--- config.mk ---
export PLATFORM = ihp-sg13g2
export DESIGN_NAME = comp_serial_ctrl
export DESIGN_NICKNAME = d
export VERILOG_FILES = /design/src/rtl/comp_serial_ctrl.sv
export SDC_FILE = /design/constraint.sdc
export NUM_CORES = 1
export LEC_CHECK = 0
export ABC_AREA = 1
export BUFFER_PORTS_ARGS = -buffer_cell sg13g2_buf_2
export CORE_MARGIN = 22
export CORE_UTILIZATION = 55
export DETAILED_ROUTE_END_ITERATION = 8
export MAX_ROUTING_LAYER = Metal4
export PLACE_DENSITY = 0.81
export SYNTH_ARGS = -nofsm -noshare
export SYNTH_HDL_FRONTEND = slang
export SYNTH_SLANG_ARGS = --single-unit
--- constraint.sdc ---
create_clock -name clk -period 1.6 [get_ports clk]
set_clock_uncertainty 0.05 [all_clocks]
set_input_delay 0.08 -clock clk [delete_from_list [all_inputs] [get_ports clk]]
set_output_delay 0.08 -clock clk [all_outputs]
set_load 0.03 [all_outputs]
--- src/rtl/comp_serial_ctrl.sv ---
// Serial magnitude comparator: one SLICE-bit compare per cycle, scanned MSB-first,
// stopping at the first unequal slice. Valid/ready handshakes on both sides.
module comp_serial_ctrl #(
  parameter int WIDTH = 16,
  parameter int SLICE = 4
) (
  input  logic                              clk,
  input  logic                              rst_n,
  input  logic                              in_valid,
  output logic                              in_ready,
  input  logic [WIDTH-1:0]                  A,
  input  logic [WIDTH-1:0]                  B,
  output logic                              out_valid,
  input  logic                              out_ready,
  output logic                              out_A_G_B,
  output logic                              out_A_E_B,
  output logic                              out_A_L_B,
  output logic [$clog2(WIDTH/SLICE+1)-1:0]  slices_used
);

  localparam int N    = WIDTH / SLICE;
  localparam int IDXW = (N > 1) ? $clog2(N) : 1;
  localparam int CNTW = $clog2(N + 1);
  localparam logic [IDXW-1:0] IDX_TOP = IDXW'(N - 1);

  typedef enum logic [1:0] {IDLE, CMP, DONE} state_e;

  state_e            state_q, state_d;
  logic [WIDTH-1:0]  a_q, a_d;
  logic [WIDTH-1:0]  b_q, b_d;
  logic [IDXW-1:0]   idx_q, idx_d;
  logic [CNTW-1:0]   cnt_q, cnt_d;
  logic              gt_q, gt_d;
  logic              eq_q, eq_d;
  logic              lt_q, lt_d;

  // Slice views of the registered operands; idx selects the one under test.
  logic [SLICE-1:0]  a_sl [N];
  logic [SLICE-1:0]  b_sl [N];
  logic [SLICE-1:0]  a_cur, b_cur;

  generate
    for (genvar gi = 0; gi < N; gi++) begin : g_slice
      assign a_sl[gi] = a_q[gi*SLICE +: SLICE];
      assign b_sl[gi] = b_q[gi*SLICE +: SLICE];
    end
  endgenerate

  assign a_cur = a_sl[idx_q];
  assign b_cur = b_sl[idx_q];

  always_comb begin
    state_d = state_q;
    a_d     = a_q;
    b_d     = b_q;
    idx_d   = idx_q;
    cnt_d   = cnt_q;
    gt_d    = gt_q;
    eq_d    = eq_q;
    lt_d    = lt_q;
    case (state_q)
      IDLE: begin
        if (in_valid) begin
          a_d     = A;
          b_d     = B;
          idx_d   = IDX_TOP;
          cnt_d   = '0;
          gt_d    = 1'b0;
          eq_d    = 1'b0;
          lt_d    = 1'b0;
          state_d = CMP;
        end
      end
      CMP: begin
        cnt_d = cnt_q + CNTW'(1);
        if (a_cur > b_cur) begin
          gt_d    = 1'b1;
          state_d = DONE;
        end else if (a_cur < b_cur) begin
          lt_d    = 1'b1;
          state_d = DONE;
        end else if (idx_q == '0) begin
          eq_d    = 1'b1;
          state_d = DONE;
        end else begin
          idx_d = idx_q - IDXW'(1);
        end
      end
      DONE: begin
        if (out_ready) state_d = IDLE;
      end
      default: state_d = IDLE;
    endcase
  end

  always_ff @(posedge clk or negedge rst_n) begin
    if (!rst_n) begin
      state_q <= IDLE;
      a_q     <= '0;
      b_q     <= '0;
      idx_q   <= '0;
      cnt_q   <= '0;
      gt_q    <= 1'b0;
      eq_q    <= 1'b0;
      lt_q    <= 1'b0;
    end else begin
      state_q <= state_d;
      a_q     <= a_d;
      b_q     <= b_d;
      idx_q   <= idx_d;
      cnt_q   <= cnt_d;
      gt_q    <= gt_d;
      eq_q    <= eq_d;
      lt_q    <= lt_d;
    end
  end

  assign in_ready    = (state_q == IDLE);
  assign out_valid   = (state_q == DONE);
  assign out_A_G_B   = gt_q;
  assign out_A_E_B   = eq_q;
  assign out_A_L_B   = lt_q;
  assign slices_used = cnt_q;

endmodule

==> impl_metrics.tcl, run 1 <==
set metrics [dict create \
    io_buffers 43 \
    slew_headroom_pct 88.61 \
    switching_share_pct 29.68 \
    avgSynthCellArea_sq_um 17.49 \
    drt_iter0_drc 49 \
    place_hpwl_mm 5.174 \
    n_tap_cell 0 \
    drive_gt1_share_pct 23.17 \
    endpoint_kind "flop" \
    use_metal2_pct 17.11 \
    critPathBufInv 2 \
    dp_cells 280 \
    grt_pass1_wl_mm 11.48 \
    use_metal3_pct 9.704 \
    io_pins 44 \
    htreeDepth 3 \
    die_h_um 128.6 \
    path_cells "buf_1 -> nand2_1 -> nor2b_1 -> nor2_1 -> nand2_1 -> nand2_1 -> nor2_2 -> nand2_2 -> inv_2 -> nand2_2 -> nand2_2 -> nand2_2 -> nand2_2" \
    gr-usage-metal4_pct 0 \
    fp.coreArea_sq_mm 0.007025 \
    drtAntennaViolNets 0 \
    ys_warn_count 1 \
    max_freq_mhz 710.0 \
    start_util_pct 56.02 \
    slowest_stage "dfrbpq_1" \
    worst_r2r_endpoint "idx_q[0]$_DFFE_PN0P_" \
    timing.reg2reg.setup_slack_ps 190 \
    synth_top_cell_by_area "dfrbpq_1" \
    fp.dieW_um 128.6 \
    status "complete, no violations" \
    path_max_fanout 7 \
    grt_setup_unrepaired "no" \
    synth_area_leaders "dfrbpq_1 (52%), mux2_1 (15%), nand2_1 (11%)" \
    syn_area_sq_mm 0.003935 \
    p_comb_share_pct 38.0 \
    rows 22 \
    syn_nets 261 \
    overflow 0 \
    ir_drop_mv 9.889 \
    critPathKind "flop to flop" \
    r2r_cells 13 \
    cts-hold-fix-buffers 32 \
    maxCapViolCount 0 \
    worst_ep_required_time_ps 1660 \
    p_switching_mw 1.336 \
    crit_path_max_incr_delay_ps 290 \
    drv_slew 0 \
    fin_crit_sh_pct 88.02 \
    n_fill_cell 318 \
    viasPerCell 5.162 \
    busiest_layer "Metal2" \
    critPathTopFamily "simple AND/OR/NAND/NOR gates" \
    setup_viol 0 \
    cts_tree "done" \
    synth_top_area_share_pct 52.28 \
    grt_max_degree 9 \
    grt_use_total_pct 9.015 \
    ys_seq_area_share_pct 52.28 \
    clk_latency_ps 220 \
    cp_common_cell "nand2_2" \
    clockRootBuffer "buf_4" \
    cts_setup_buffers 0 \
    hp-class "input port to async pin" \
    reg2reg_from "idx_q[1]$_DFFE_PN0P_" \
    syn2layout_area_growth_pct 27.94 \
    final_cells 328 \
    cts_sinks 42 \
    crit_arrival_ps 1470 \
    cellPowerDensity_mw_per_mm2 893.7 \
    finalSetupTns_ps 0 \
    finalCriticalPeriod_ps 1408 \
    worst_slew_pin_slew_ps 285.5 \
    grt_pass1_vias 1876 \
    antenna_cells 0 \
    final_common_cell "nand2_1" \
    dr_total_vias 1693 \
    drv_fanout 0 \
    die-area_sq_mm 0.01654 \
    hold_violations 0 \
    wl_per_cell_um 21.32 \
    synth_cell_type_count 23 \
    ys_seq_elements 42 \
    cts_resized 0 \
    antenna_found_initial 0 \
    p_leak_nw 162.5 \
    gp_congestion 0.6146 \
    most-common-layout-cells "nand2_1 (60), buf_2 (44), dfrbpq_1 (42)" \
    clockPowerShare_pct 10.0 \
    nets 360 \
    intPower_mw 3.164 \
    numCtsBuffers 9 \
    firstDrtPassIters 4 \
    seqPwrFrac_pct 52.1 \
    clk_path_buf_depth 2 \
    clkSlewWorstSetupHoldPaths_ps 40 \
    drc 0 \
    worstSetupStartpointType "flop" \
    drt_wl_total_mm 6.993 \
    synth_cells 225 \
]
[synthesized netlist by cell type]
master,number
buf_16,1
nor2_1,11
nor2b_1,8
inv_4,1
nand2_1,60
a21oi_1,6
buf_8,2
a21o_1,1
nand4_1,1
nand3_1,13
buf_4,1
inv_2,2
nor2_2,3
inv_1,15
mux2_1,32
a21oi_2,1
nor3_1,1
buf_1,2
nand2_2,16
dfrbpq_1,42
o21ai_1,2
buf_2,2
nand2b_1,2
[through the flow]
step	power [mW]	util (%)	hold WS, ps	area (sq um)	setup WS (ps)
2_1_floorplan	3.711	-	127.0	3935	423.1
3_3_place_gp	3.990	61.67	222.0	4333	253.8
3_5_place_dp	4.019	61.67	222.7	4333	221.5
4_1_cts	4.519	71.44	5.388	5019	204.9
5_1_grt	4.799	71.67	12.63	5035	35.78
6_report	4.500	71.67	27.76	5035	191.6
[worst max path at each step]
stage / startpoint / to / slack [ps] / cells past startpoint
6_report: idx_q[1]$_DFFE_PN0P_ / idx_q[0]$_DFFE_PN0P_ / 190 / 13
5_1_grt: idx_q[0]$_DFFE_PN0P_ / idx_q[0]$_DFFE_PN0P_ / 40 / 14
4_1_cts: idx_q[0]$_DFFE_PN0P_ / idx_q[0]$_DFFE_PN0P_ / 200 / 14
3_5_place_dp: idx_q[0]$_DFFE_PN0P_ / idx_q[0]$_DFFE_PN0P_ / 220 / 14
3_3_place_gp: idx_q[1]$_DFFE_PN0P_ / idx_q[0]$_DFFE_PN0P_ / 250 / 13
2_1_floorplan: state_q[1]$_DFFE_PN0P_ / a_q[4]$_DFFE_PN0P_ / 420 / 5
[registers in the layout (all words and copies together) (netlist names)]
signal and cells:
idx_q 2, a_q 16, out_A_G_B 1, b_q 16, out_A_E_B 1, slices_used 3, state_q 2, out_A_L_B 1
[logic make-up after synthesis]
group	count (synthesis)	share of synthesized area, %
flops	42	52.28
simple gates	115	24.16
buf+inv	26	6.270
compound gates	10	2.536
mux	32	14.75
[layout make-up]
type / count / area [sq um] / share of cell area, %
sequential: 42 / 2058 / 40.86
inverter: 18 / 107.1 / 2.126
multi-input combinational: 157 / 1631 / 32.40
clock buffer: 9 / 130.6 / 2.595
clock inverter: 6 / 32.66 / 0.6486
timing repair buffer: 96 / 1076 / 21.37
[power by group through the flow]
stage / logic [mW] / registers, mW / clock network [mW]
2_1_floorplan: 1.37 / 2.34 / 0
3_3_place_gp: 1.63 / 2.36 / 0
3_5_place_dp: 1.65 / 2.37 / 0
4_1_cts: 1.70 / 2.35 / 0.463
5_1_grt: 1.91 / 2.39 / 0.501
6_report: 1.71 / 2.34 / 0.448
[per-layer routing]
metal	vias to the layer above	part of all wire (%)	routed length (um)
Metal1	955	-	-
Metal2	732	59	4120
Metal3	6	41	2840
Metal4	0	0.46	32
Metal5	-	0	0
No activity file was read; power rests on OpenSTA's default activity.
==> inputs of run 2 (changes only) <==
PLACE_DENSITY = 0.87   (was 0.81)
SKIP_CTS_REPAIR_TIMING = 1   (was not set)
==> run 2 against run 1 <==
Compared with the run above: design area hardly changed; via count is 5.2% higher; clock power hardly changed; largest power group unchanged; non-clock buffer count is 1 lower; first-iteration DRC count is 120% higher; largest cell class unchanged.
==> impl_metrics.tcl, run 2 (synthesis gave the netlist of run 1 again) <==
set metrics [dict create \
    start_util_pct 56.02 \
    fp.coreArea_sq_mm 0.007025 \
    grt_max_degree 9 \
    grt_use_total_pct 8.275 \
    antenna_cells 0 \
    drive_gt1_share_pct 23.85 \
    finalCriticalPeriod_ps 1390 \
    setup_ws_ps 209.8 \
    gp_congestion 0.5997 \
    viasPerCell 5.446 \
    setup_viol 0 \
    firstDrtPassIters 6 \
    io_buffers 43 \
    fin_crit_sh_pct 86.89 \
    cts_sinks 42 \
    status "complete, no violations" \
    most-common-layout-cells "nand2_1 (60), buf_2 (45), dfrbpq_1 (42)" \
    drt_wl_total_mm 7.339 \
    overflow 0 \
    place_area_sq_mm 0.004335 \
    numCtsBuffers 9 \
    ir_drop_mv 7.619 \
    place_hpwl_mm 5.465 \
    clk_path_buf_depth 2 \
    postLayoutCellArea_sq_mm 0.005037 \
    cts_tree "done" \
    hold_violations 0 \
    die-area_sq_mm 0.01654 \
    clockRootBuffer "buf_4" \
    worst_r2r_endpoint "idx_q[0]$_DFFE_PN0P_" \
    nets 359 \
    finalSetupTns_ps 0 \
    drt_iter0_drc 109 \
    timing.critical_path.from "idx_q[1]$_DFFE_PN0P_" \
    endpoint_kind "flop" \
    timing.reg2reg.setup_slack_ps 210 \
    grt_setup_unrepaired "no" \
    maxCapViolCount 0 \
    worst_slew_pin_slew_ps 217.7 \
    die_h_um 128.6 \
    drc 0 \
    n_tap_cell 0 \
    antenna_found_initial 0 \
    grt_pass1_wl_mm 10.62 \
    final_common_cell "nand2_1" \
    slew_headroom_pct 91.32 \
    rows 22 \
    max_freq_mhz 719.3 \
    final_core_util_pct 71.69 \
    syn2layout_area_growth_pct 27.99 \
    r2r_cells 13 \
    hp-class "input port to async pin" \
    cellPowerDensity_mw_per_mm2 901.3 \
    grt_pass1_vias 1765 \
    reg2reg_from "idx_q[1]$_DFFE_PN0P_" \
    drv_slew 0 \
    dr_total_vias 1781 \
    io_pins 44 \
    path_max_fanout 8 \
    clkSlewWorstSetupHoldPaths_ps 50 \
    drtAntennaViolNets 0 \
    worstSetupStartpointType "flop" \
    drv_fanout 0 \
    htreeDepth 3 \
    worst_ep_required_time_ps 1660 \
    place_ws_ps 250.7 \
    total_power_mw 4.540 \
    wl_per_cell_um 22.44 \
    crit_arrival_ps 1450 \
    p_leak_nw 161.9 \
    fp.dieW_um 128.6 \
    critPathKind "flop to flop" \
    clk_latency_ps 230 \
]
run 2: worst max path at each step:
stage,cells past startpoint,to,slack (ps)
floorplan,5,a_q[4]$_DFFE_PN0P_,420
global placement,11,state_q[1]$_DFFE_PN0P_,260
detailed placement,13,idx_q[0]$_DFFE_PN0P_,250
CTS,13,idx_q[0]$_DFFE_PN0P_,230
global route,13,idx_q[0]$_DFFE_PN0P_,90
finish,13,idx_q[0]$_DFFE_PN0P_,210
run 2: where the power goes:
group          switching [mW]  internal (mW)  total (mW)
combinational           0.917          0.829        1.75
sequential              0.221           2.12        2.34
clock                   0.232          0.218       0.449
total                    1.37           3.17        4.54
run 2: area by class of cell:
| class | count | area (sq um) |
|---|---|---|
| clock buffers | 9 | 130.6 |
| clock inverters | 6 | 32.66 |
| fillers | 324 | 1989 |
| inverters | 18 | 107.1 |
| multi-input cells | 157 | 1631 |
| flip-flops and latches | 42 | 2058 |
| repair buffers | 95 | 1078 |
run 2: per-stage QoR:
stage	cells	hold slack (ps)
after global routing	327	46.26
after floorplan	225	127.0
final	327	57.16
after detailed placement	279	222.7
after CTS	294	-22.77
after global placement	279	222.6
run 2: worst max-delay path: stages, from the launching register on:
cell	delay, ps
dfrbpq_1	250
buf_1	220
nand2_1	90
nor2b_1	110
nor2_1	60
nand2_1	50
nand2_1	70
nor2_2	70
nand2_2	70
inv_2	40
nand2_2	70
nand2_2	50
nand2_2	50
nand2_2	30
run 2: routing by layer:
| metal | track usage, % | wire (um) | vias to the layer above |
|---|---|---|---|
| Metal4 | 0 | 219 | 0 |
| Metal2 | 15.64 | 4183 | 789 |
| Metal1 | - | - | 953 |
| Metal5 | - | 0 | - |
| Metal3 | 8.955 | 2936 | 39 |
